[src/rtl/alu_instr_sequencer.sv]
// Hardwired control-step sequencer for instruction fetch and three-register ALU instructions.
// Walks T0..T6 from IR contents, handshakes with the ALU via start/finished and writes the
// result to Ra, or to LO then HI for multiply/divide.
// Optional build macro SINGLE_STEP_EN adds a step_req input: a new instruction starts only when
// run and step_req are both high in IDLE.
module alu_instr_sequencer #(
  parameter int unsigned WAIT_LIMIT = 16,
  parameter logic [4:0]  MUL_OPC    = 5'h0E,
  parameter logic [4:0]  DIV_OPC    = 5'h0F
) (
  input  logic        Clock,
  input  logic        clear,
  input  logic        run,
`ifdef SINGLE_STEP_EN
  input  logic        step_req,
`endif
  input  logic [31:0] IR,
  input  logic        finished,
  output logic        PCout,
  output logic        RZLOout,
  output logic        RZHIout,
  output logic        MDRout,
  output logic        RFout,
  output logic        PCin,
  output logic        MARin,
  output logic        IncPC,
  output logic        Read,
  output logic        MDRin,
  output logic        IRin,
  output logic        RYin,
  output logic        RZin,
  output logic        RFin,
  output logic        RHIin,
  output logic        RLOin,
  output logic [3:0]  RFSelect,
  output logic [5:0]  opSelect,
  output logic        start,
  output logic [2:0]  step,
  output logic        done,
  output logic        illegal
);

  localparam int unsigned CntW = $clog2(WAIT_LIMIT + 1);

  // Encodings double as the externally visible step number.
  typedef enum logic [2:0] {
    StT0   = 3'd0,
    StT1   = 3'd1,
    StT2   = 3'd2,
    StT3   = 3'd3,
    StT4   = 3'd4,
    StT5   = 3'd5,
    StT6   = 3'd6,
    StIdle = 3'd7
  } state_e;

  state_e            state_q, state_d;
  logic [CntW-1:0]   wait_cnt_q, wait_cnt_d;

  logic [4:0] opc;
  logic [3:0] ra, rb, rc;
  logic [5:0] dec_op;
  logic       dec_illegal;
  logic       is_muldiv;
  logic       timed_out;
  logic       launch;
  logic       unused_ir;

  assign opc       = IR[31:27];
  assign ra        = IR[26:23];
  assign rb        = IR[22:19];
  assign rc        = IR[18:15];
  assign unused_ir = ^IR[14:0];
  assign is_muldiv = (opc == MUL_OPC) || (opc == DIV_OPC);
  // After WAIT_LIMIT T4 cycles without finished, one more T4 cycle flags the abort.
  assign timed_out = (wait_cnt_q == CntW'(WAIT_LIMIT));
  assign step      = state_q;

`ifdef SINGLE_STEP_EN
  assign launch = run & step_req;
`else
  assign launch = run;
`endif

  // State and T4 wait counter; clear has priority over everything else.
  always_ff @(posedge Clock) begin
    if (clear) begin
      state_q    <= StIdle;
      wait_cnt_q <= '0;
    end else begin
      state_q    <= state_d;
      wait_cnt_q <= wait_cnt_d;
    end
  end

  // Opcode decode to ALU operation select.
  always_comb begin
    dec_illegal = 1'b0;
    dec_op      = {1'b0, opc};
    case (opc)
      5'h08: dec_op = 6'h1B;
      5'h09: dec_op = 6'h1C;
      5'h03, 5'h04, 5'h05, 5'h06, 5'h07,
      5'h0A, 5'h0B, 5'h0C, 5'h0D, 5'h0E, 5'h0F: ;
      default: begin
        dec_illegal = 1'b1;
        dec_op      = '0;
      end
    endcase
  end

  // Counts elapsed T4 cycles; zero everywhere else so each instruction starts fresh.
  always_comb begin
    wait_cnt_d = '0;
    if (state_q == StT4 && !timed_out) begin
      wait_cnt_d = wait_cnt_q + 1'b1;
    end
  end

  // Next-state and control outputs; all Moore except RZin while waiting in T4.
  always_comb begin
    state_d  = state_q;
    PCout    = 1'b0;
    RZLOout  = 1'b0;
    RZHIout  = 1'b0;
    MDRout   = 1'b0;
    RFout    = 1'b0;
    PCin     = 1'b0;
    MARin    = 1'b0;
    IncPC    = 1'b0;
    Read     = 1'b0;
    MDRin    = 1'b0;
    IRin     = 1'b0;
    RYin     = 1'b0;
    RZin     = 1'b0;
    RFin     = 1'b0;
    RHIin    = 1'b0;
    RLOin    = 1'b0;
    RFSelect = '0;
    opSelect = '0;
    start    = 1'b0;
    done     = 1'b0;
    illegal  = 1'b0;
    case (state_q)
      StIdle: begin
        if (launch) state_d = StT0;
      end
      StT0: begin
        PCout   = 1'b1;
        MARin   = 1'b1;
        IncPC   = 1'b1;
        RZin    = 1'b1;
        state_d = StT1;
      end
      StT1: begin
        RZLOout = 1'b1;
        PCin    = 1'b1;
        Read    = 1'b1;
        MDRin   = 1'b1;
        state_d = StT2;
      end
      StT2: begin
        MDRout  = 1'b1;
        IRin    = 1'b1;
        state_d = StT3;
      end
      StT3: begin
        if (dec_illegal) begin
          illegal = 1'b1;
          state_d = StIdle;
        end else begin
          opSelect = dec_op;
          RFSelect = rb;
          RFout    = 1'b1;
          RYin     = 1'b1;
          state_d  = StT4;
        end
      end
      StT4: begin
        opSelect = dec_op;
        RFSelect = rc;
        RFout    = 1'b1;
        if (timed_out) begin
          illegal = 1'b1;
          state_d = StIdle;
        end else begin
          start = (wait_cnt_q == '0);
          // A result arriving together with clear is dropped.
          RZin  = finished & ~clear;
          if (finished) state_d = StT5;
        end
      end
      StT5: begin
        opSelect = dec_op;
        RZLOout  = 1'b1;
        if (is_muldiv) begin
          RLOin   = 1'b1;
          state_d = StT6;
        end else begin
          RFSelect = ra;
          RFin     = 1'b1;
          done     = 1'b1;
          state_d  = StIdle;
        end
      end
      StT6: begin
        opSelect = dec_op;
        RZHIout  = 1'b1;
        RHIin    = 1'b1;
        done     = 1'b1;
        state_d  = StIdle;
      end
      default: state_d = StIdle;
    endcase
  end

endmodule

[config.mk]
export PLATFORM = asap7
export DESIGN_NAME = alu_instr_sequencer
export DESIGN_NICKNAME = d
export VERILOG_FILES = /design/src/rtl/alu_instr_sequencer.sv
export SDC_FILE = /design/constraint.sdc
export NUM_CORES = 1
export LEC_CHECK = 0
export ABC_CLOCK_PERIOD_IN_PS = 210
export BUFFER_PORTS_ARGS = -buffer_cell BUFx3_ASAP7_75t_R
export CAP_MARGIN = 25
export CORE_ASPECT_RATIO = 0.8
export CORE_MARGIN = 1
export CORE_UTILIZATION = 25
export CORNER = TC
export CTS_CLUSTER_DIAMETER = 15
export CTS_CLUSTER_SIZE = 16
export DETAILED_ROUTE_END_ITERATION = 8
export GPL_TIMING_DRIVEN = 0
export SLEW_MARGIN = 40
export SYNTH_ARGS = -nofsm -noshare
export SYNTH_HDL_FRONTEND = slang
export SYNTH_SLANG_ARGS = --single-unit
[constraint.sdc]
# times in ps, capacitances in fF
create_clock -name Clock -period 210 [get_ports Clock]
set_clock_uncertainty 20 [all_clocks]
set_input_delay 21 -clock Clock [delete_from_list [all_inputs] [get_ports Clock]]
set_output_delay 21 -clock Clock [all_outputs]
set_load 10 [all_outputs]
==> key figures, run 1 <==
Run status
  – Status: finished, violations left
  – Failing checks: setup timing

Critical path
  – WP data arrival: roughly 270 ps
  – Worst EP required: 169 ps
  – Critical path's top delay family: buffers and inverters
  – CP max stage cell: DFFHQNx1
  – Setup crit end kind: output pin
  – Critical path peak fanout: 7
  – Critical path startpoint category: flip-flop
  – Setup CP Type: flip-flop to output pin
  – Max incr delay on CP: around 53 ps
  – CP bufs+invs: 3
  – Worst path cell trace: BUFx12 -> NOR2x2 -> AND4x1 -> BUFx6f -> OA21x2 -> OA21x2 -> BUFx6f

Yosys
  – Synth warnings: 1
  – Post-synthesis cell area: 11.23 sq um
  – Dominant cell type by area after synthesis: DFFHQNx1
  – Synthesized instance count: 101
  – Yosys reg bits: 8
  – Syn avg cell area: 0.1112 sq um
  – Primary FF master, synth: DFFHQNx1
  – Area share of the largest cell type after synthesis: 20.78%
  – Ranking of synthesized cells by area: DFFHQNx1, AND3x1, BUFx2, AND2x2, AO22x1
  – Ys async rst share: 0%
  – Synth unique cells: 32
  – Syn nets: 137
  – Seq/Total Area, Yosys: 20.78%

Global routing
  – Remaining Overflow, GRT: 0
  – First-pass GRT wire length: 535 microns
  – Vias in the first global route: 1,220
  – GR Util All Layers: 5.390%
  – Largest net degree at the start of global routing: 9

CTS
  – Cts bufs inserted: 3
  – CTS sink cnt: 8
  – H-tree depth: 1
  – CTS tree: done
  – Clk Latency, worst-skew pair: just under 40 ps
  – Root Buffer: BUFx2
  – Clock transition at path regs: around 18 ps
  – CTS max path bufs: 2

Finish
  – Reg area: between 2 and 2.5 sq um
  – Final instance area: 25.37 sq um
  – Final core utilization: about three fifths
  – Most frequent cells in the layout: BUFx3, BUFx6f, BUFx12f
  – Finished Layout Cells: 227
  – ANT cells: 0
  – Area Growth Syn to Fin: 126.0%
  – Fillers: between 150 and 200
  – Layout cell share with drive strength beyond 1: 73.51%
  – Fin nets: 222
  – Area of the multi-input gates: around 8 sq um
  – Commonest non-fill, non-tap cell in the layout: BUFx3

Place
  – Dpl hpwl: 247.1 microns
  – Dpl ws: -64.74 ps
  – Routability cong.: 0.5227
  – Port Buffers: 51
  – Placed insts: around 190
  – DP Area: 17.61 sq um

Pwr
  – P_sw: 0.1710 mW
  – Power Internal: 0.2340 mW
  – Clock power frac: 8.6%
  – Comb power frac: roughly 80%
  – Peak supply drop: 3.420 mV
  – PD cells: 15,960 nW/um^2
  – Leakage: 39.31 nW
  – Flop pwr share: between 10% and 20%
  – Switch share: 42.22%
  – Design Power: approximately 0.4 mW

Flow run
  – # Max-Cap Violations: 0

Floorplanning
  – Initial Util: between 20% and 30%
  – Boundary Pins: between 60 and 70
  – Die X: around 9.5 microns
  – Die Footprint: 75.88 sq um
  – # rows: 21
  – Die Y: 7.994 microns
  – Core area: 42.25 sq um

Routing
  – Routed WL: 343 microns
  – Drt drc: 0
  – Routed wl M4: 20 microns
  – M2 wire length: approximately 120 microns
  – ANT nets after route: 0
  – Vias: 1,248
  – M3 routed WL: ~180 microns
  – First-pass iteration count of the detailed router: 2
  – Detail-routed via count per cell: 5.498
  – Drt wl/cell: 1.511 microns
  – Initial drt markers: 9

Timing
  – Relative slew slack: 86.86%
  – FMAX: 3.253 GHz
  – RSZ-0062 raised after global routing: yes
  – Final worst path period share: 146.4%
  – Setup TNS: -2240 ps
  – Final hold vios: 0
  – Slew Viols, Final: 0
  – Worst-margin pin slew: about 42 ps
  – Final Setup Violations: 38
  – Worst setup margin: -97.45 ps
  – Tmin final: 307.5 ps
  – WHS: between 2 and 2.5 ps

Hold path
  – Worst hold path class: input port to flip-flop
tightest hold or removal path, delay by kind of cell:
| family | cells | cell delay [ps] |
|---|---|---|
| buffers and inverters | 3 | 43 |
| and+or+nand+nor | 1 | 9 |
final cells by class:
cell class,count,share of cell area (%)
Multi-Input combinational cell,67,30.92
Buffer,12,7.184
Clock buffer,4,1.149
Tie cell,1,0.1724
Timing Repair Buffer,81,43.91
Inverter,12,2.586
Tap cell,42,4.828
Sequential cell,8,9.253
power groups by stage:
stage	clock network [mW]	logic (mW)	registers, mW
after global placement	0	0.212	0.0566
after detailed placement	0	0.212	0.0567
after global routing	0.0366	0.323	0.0543
final	0.0350	0.316	0.0542
after floorplan	0	0.164	0.0564
after CTS	0.0353	0.297	0.0542
flip-flops by register name, indices dropped and copies added (netlist names):
register,cells
wait_cnt_q,5
step,3
cells in the mapped netlist, types with 3 or more instances:
| master | instances |
|---|---|
| OR2x2 | 3 |
| BUFx2 | 9 |
| NAND2x1 | 3 |
| INVx1 | 10 |
| OA21x2 | 5 |
| AND2x2 | 7 |
| DFFHQNx1 | 8 |
| AO22x1 | 4 |
| AND3x1 | 13 |
| OR3x1 | 3 |
| NOR2x1 | 5 |
| AO21x2 | 4 |
kinds of logic (layout without fill, tap and decap cells):
logic type | Yosys count | after routing | share of synthesized area, %
buffers and inverters | 25 | 109 | 15.97
other | 1 | 1 | 0.3896
and+or+nand+nor | 42 | 42 | 35.06
DFF | 8 | 8 | 20.78
AOI/OAI and AO/OA | 22 | 22 | 23.38
xor gates and xnor gates | 3 | 3 | 4.416
routing by layer:
metal / global-route usage [%] / share of wire, % / vias up
M2: 10.13 / 34 / 625
M7: 0 / 0 / -
M1: - / - / 503
M4: 1.630 / 5.8 / 44
M3: 11.20 / 51 / 76
M6: 0 / 0 / 0
M5: 3.355 / 9.0 / 0
what timing repair did:
action / 4_1_cts / 5_1_grt
setup buffers: 16 / 14
gates resized for setup: 108 / 7
setup endpoints to repair: 37 / 37
hold buffers: 2 / 0
hold endpoints to repair: 3 / 0
pin swaps: 14 / 9
worst paths after layout:
check,start,end,slack [ps],cells after the start
worst min register to register,wait_cnt_q[2],wait_cnt_q[2],49,2
worst min-delay path,clear,step[2],2,4
worst max-delay path,step[1],opSelect[0],-97,7
worst max register to register,step[2],step[0],-39,7
No activity file was read; power rests on OpenSTA's default activity.
==> run 2: changes to the inputs <==
--- a/config.mk
+++ b/config.mk
@@ -16,6 +16,7 @@
 export CTS_CLUSTER_SIZE = 16
 export DETAILED_ROUTE_END_ITERATION = 8
 export GPL_TIMING_DRIVEN = 0
+export PLACE_DENSITY = 0.62
 export SLEW_MARGIN = 40
 export SYNTH_ARGS = -nofsm -noshare
 export SYNTH_HDL_FRONTEND = slang
==> run 2 against run 1 <==
The flow still finishes with violations (setup timing); clock power is essentially flat; design area shrank 2.8%; combinational power is 5% lower; first-iteration DRC count increased by 110%; critical path depth did not move; power fell by 3.6%.
==> key figures, run 2 (same netlist as run 1, synthesis figures left out) <==
Run status
  – Status: finished, violations left
  – Failing checks: setup timing

Place
  – Routability cong.: 0.5256
  – Dpl ws: -64.34 ps
  – DP Area: 17.61 sq um
  – Dpl hpwl: 251.4 microns
  – Placed insts: 194
  – Port Buffers: 51

CTS
  – CTS sink cnt: 8
  – CTS max path bufs: 2
  – Root Buffer: BUFx2
  – H-tree depth: 1
  – Clk Latency, worst-skew pair: 39 ps
  – Cts bufs inserted: 3
  – CTS tree: done
  – Clock transition at path regs: 18 ps

Finish
  – ANT cells: 0
  – Biggest register: wait_cnt_q
  – Fin nets: 219
  – Most frequent cells in the layout: BUFx3, BUFx6f, BUFx12f
  – Area Growth Syn to Fin: 119.6%
  – Flip-flop count of the largest register after layout: 5
  – Finished Layout Cells: about 220
  – Final instance area: 24.65 sq um
  – Commonest non-fill, non-tap cell in the layout: BUFx3
  – Layout cell share with drive strength beyond 1: 73.08%
  – Fillers: 200
  – Final core utilization: 58.35%

Global routing
  – GR Util All Layers: 5.644%
  – Remaining Overflow, GRT: 0
  – Largest net degree at the start of global routing: 9
  – First-pass GRT wire length: 556 microns
  – Vias in the first global route: 1,243

Critical path
  – Max incr delay on CP: roughly 54 ps
  – WP data arrival: 268 ps
  – Worst EP required: ~170 ps
  – Critical path peak fanout: 7
  – CP bufs+invs: 3
  – Critical path startpoint category: flip-flop
  – Critical path's top delay family: buffers and inverters
  – Setup crit end kind: output pin
  – CP max stage cell: DFFHQNx1
  – Setup CP Type: flip-flop to output pin
  – Worst path cell trace: BUFx12 -> NOR2x2 -> AND4x1 -> BUFx6f -> OA21x2 -> OA21x2 -> BUFx6f

Floorplanning
  – Core area: 42.25 sq um
  – Initial Util: 26.57%
  – Die Y: ~8 microns
  – # rows: 21
  – Die Footprint: between 70 and 80 sq um
  – Boundary Pins: 68
  – Die X: 9.492 microns

Timing
  – Final Setup Violations: 36
  – Final hold vios: 0
  – RSZ-0062 raised after global routing: yes
  – Worst setup margin: -99.48 ps
  – Relative slew slack: 86.65%
  – FMAX: 3.231 GHz
  – Final worst path period share: 147.4%
  – Worst-margin pin slew: 42.73 ps
  – Tmin final: ~310 ps
  – Slew Viols, Final: 0
  – Setup TNS: -2109 ps

Routing
  – Drt wl/cell: 1.509 microns
  – Routed WL: 338 microns
  – Initial drt markers: 19
  – Detail-routed via count per cell: approximately 5.4
  – Vias: 1,220
  – First-pass iteration count of the detailed router: 2
  – Drt drc: 0
  – ANT nets after route: 0

Pwr
  – Peak supply drop: 3.941 mV
  – Power Internal: roughly 0.22 mW
  – Comb power frac: between 70% and 80%
  – Leakage: 37.61 nW
  – P_sw: about 0.17 mW
  – Switch share: 43.31%
  – Clock power frac: 8.9%
  – Flop pwr share: 13.9%
  – PD cells: 15,830 nW/um^2

Flow run
  – # Max-Cap Violations: 0

Hold path
  – Worst hold path class: input port to flip-flop
-- run 2: cell count changes in the layout (fill, tap and decap cells not counted), sizes merged --
cell,delta
BUF,-3
-- run 2: path summary, 6_finish.rpt --
path | from | to | slack (ps) | depth (start not counted)
min reg2reg | wait_cnt_q[2] | wait_cnt_q[2] | 50 | 2
max | step[1] | opSelect[1] | -99 | 7
max reg2reg | step[1] | step[0] | -30 | 7
min | clear | step[0] | 2 | 3
-- run 2: final cells by class --
class	instances	area, sq um	area share [%]
buffer	11	1.443	5.855
tap	42	1.225	4.967
tie	1	0.04374	0.1774
sequential	8	2.347	9.521
clock buffer	4	0.2916	1.183
timing repair buffer	79	10.59	42.93
multi-input combinational	67	8.019	32.53
inverter	12	0.6998	2.839
-- run 2: power groups by stage --
stage	clock, mW	combinational (mW)	sequential, mW
global placement	0	0.212	0.0566
global route	0.0369	0.308	0.0546
detailed placement	0	0.212	0.0567
CTS	0.0357	0.290	0.0542
finish	0.0349	0.301	0.0544
floorplan	0	0.164	0.0564
-- run 2: worst min-delay path, cell delays in order --
cell	delay, ps
BUFx2	15
BUFx3	18
AO221x1	21
-- run 2: what timing repair did --
action                                 CTS  global route
setup buffers                           16            11
setup endpoints to repair               37            38
hold buffers                             2             0
resized for setup                       98             8
pin swaps                               10            11
endpoints found under the hold margin    3             0
-- run 2: metrics by stage --
stage               power, mW  hold slack [ps]
CTS                    0.3801            1.240
finish                 0.3902            2.160
global placement       0.2682            23.12
global route           0.4000            1.709
detailed placement     0.2687            22.59
floorplan              0.2203            2.780
-- run 2: per-layer routing --
metal | up-vias | GRT usage (%) | wire length, microns
M1 | 498 | - | -
M2 | 607 | 10.58 | 112
M3 | 71 | 11.20 | 165
M4 | 44 | 2.281 | 27
M5 | 0 | 3.685 | 34
M6 | 0 | 0 | 0
M7 | - | 0 | 0
==> run 3: changes to the inputs <==
--- a/config.mk
+++ b/config.mk
@@ -16,6 +16,7 @@
 export CTS_CLUSTER_SIZE = 16
 export DETAILED_ROUTE_END_ITERATION = 8
 export GPL_TIMING_DRIVEN = 0
+export HOLD_SLACK_MARGIN = 3.0
 export PLACE_DENSITY = 0.62
 export SLEW_MARGIN = 40
 export SYNTH_ARGS = -nofsm -noshare
==> run 3 against run 2 <==
The flow still finishes with violations (setup timing); via count increased by 0.57%; design area grew 0.30%; power about the same; largest cell class unchanged; combinational power is essentially flat.
==> key figures, run 3 (same netlist as run 1, synthesis figures left out) <==
Run status
  – Status: finished, violations left
  – Failing checks: setup timing

Routing
  – Drt wl/cell: 1.502 microns
  – Vias: 1,227
  – Routed WL: 338 microns
  – Routed wl M4: 26 microns
  – Detail-routed via count per cell: 5.453
  – ANT nets after route: 0
  – M3 routed WL: 165 microns
  – Drt drc: 0
  – Initial drt markers: 22
  – M2 wire length: 111 microns
  – First-pass iteration count of the detailed router: 2

Finish
  – Fillers: 200
  – Flip-flop count of the largest register after layout: 5
  – Fin nets: 220
  – Biggest register: wait_cnt_q
  – Final core utilization: slightly below 60%
  – Finished Layout Cells: 225
  – Most frequent cells in the layout: BUFx3, BUFx6f, BUFx12f
  – Area Growth Syn to Fin: 120.3%
  – ANT cells: 0
  – Reg area: 2.347 sq um
  – Layout cell share with drive strength beyond 1: 73.22%
  – Area of the multi-input gates: 8.019 sq um
  – Commonest non-fill, non-tap cell in the layout: BUFx3

CTS
  – Cts bufs inserted: 3
  – CTS sink cnt: 8
  – H-tree depth: 1
  – Clock transition at path regs: 18 ps
  – Clk Latency, worst-skew pair: between 30 and 40 ps
  – CTS tree: done
  – Root Buffer: BUFx2
  – CTS max path bufs: 2

Pwr
  – Design Power: 0.3905 mW
  – Leakage: roughly 38 nW
  – Peak supply drop: between 3 and 4 mV
  – PD cells: 15,790 nW/um^2

Global routing
  – First-pass GRT wire length: approximately 560 microns
  – Largest net degree at the start of global routing: 9
  – Remaining Overflow, GRT: 0
  – GR Util All Layers: 5.682%
  – Vias in the first global route: 1,251

Timing
  – Slew Viols, Final: 0
  – Worst-margin pin slew: roughly 43 ps
  – Worst setup margin: -99.26 ps
  – FMAX: 3.234 GHz
  – Final worst path period share: 147.3%
  – Final Setup Violations: 36
  – Final hold vios: 0
  – Tmin final: 309.3 ps
  – RSZ-0062 raised after global routing: yes
  – Relative slew slack: roughly 87%
  – Setup TNS: -2103 ps

Critical path
  – Setup CP Type: flip-flop to output pin
  – R2r worst-path depth: 7
  – Max incr delay on CP: about 54 ps
  – Setup crit end kind: output pin
  – WP data arrival: 268 ps
  – CP max stage cell: DFFHQNx1
  – Critical path peak fanout: 7
  – Worst EP required: 169 ps
  – Worst path cell trace: BUFx12 -> NOR2x2 -> AND4x1 -> BUFx6f -> OA21x2 -> OA21x2 -> BUFx6f
  – Critical path launch point: step[1]
  – Critical path startpoint category: flip-flop
  – Crit path to: opSelect[1]
  – Setup slack, reg-to-reg: -30 ps
  – Worst r2r src: step[1]
  – Worst R2R End: step[0]

Place
  – Dpl hpwl: 251.4 microns
  – Routability cong.: between 0.5 and 0.6
  – Dpl ws: -64.34 ps
  – Port Buffers: 51
  – Placed insts: 194

Floorplanning
  – Die Footprint: between 70 and 80 sq um
  – # rows: 21
  – Core area: 42.25 sq um
  – Boundary Pins: 68
  – Initial Util: 26.57%
  – Die X: ~9.5 microns
  – Die Y: 7.994 microns

Flow run
  – # Max-Cap Violations: 0

Hold path
  – Worst hold path class: input port to flip-flop
==> run 3: cell count changes in the layout (fill, tap and decap cells not counted) <==
cell	previous run	this run
BUFx2	7	8
==> run 3: area by class of cell <==
type,count,area share [%]
buffer,11,5.837
clock buffer,4,1.179
inverter,12,2.830
multi-input combinational,67,32.43
sequential,8,9.493
tap,42,4.953
tie,1,0.1769
timing repair buffer,80,43.10
==> run 3: per-layer routing <==
metal,up-vias,GRT usage (%),share of wire [%]
M2,611,10.62,33
M5,0,3.685,10
M1,500,-,-
M6,0,0,0
M4,44,2.281,7.7
M7,-,0,0
M3,72,11.32,49
==> run 3: worst min-delay path by stage <==
stage	start	end	slack [ps]	cells after the start
after global routing	clear	step[1]	8	3
after floorplan	clear	step[2]	3	2
after CTS	clear	step[1]	5	3
after detailed placement	clear	step[2]	23	3
final	clear	step[1]	7	3
after global placement	clear	step[2]	23	3
==> run 3: what timing repair did <==
item	CTS	global route
pin swaps	10	11
hold buffers	3	0
hold endpoints to repair	3	0
endpoints found under the setup margin	37	38
setup buffers	16	11
resized for setup	98	8
==> run 3: critical path, delay by kind of cell (launching register included) <==
family,cells,cell delay (ps)
simple gates,2,53
compound gates,2,46
flops,1,54
buf+inv,3,73
==> run 3: power by group <==
group | total (mW) | leakage (nW) | internal (mW) | switching, mW
Combinational | 0.301 | 35.6 | 0.151 | 0.150
Clock | 0.0349 | 0.273 | 0.0192 | 0.0157
Sequential | 0.0543 | 1.81 | 0.0514 | 0.00297
Total | 0.391 | 37.7 | 0.221 | 0.169
==> run 3: metrics by stage <==
step / hold slack [ps] / instance area (sq um)
after floorplan: 2.780 / 11.93
after global placement: 23.12 / 17.61
after detailed placement: 22.59 / 17.61
after CTS: 5.084 / 23.66
after global routing: 7.724 / 24.73
final: 7.420 / 24.73
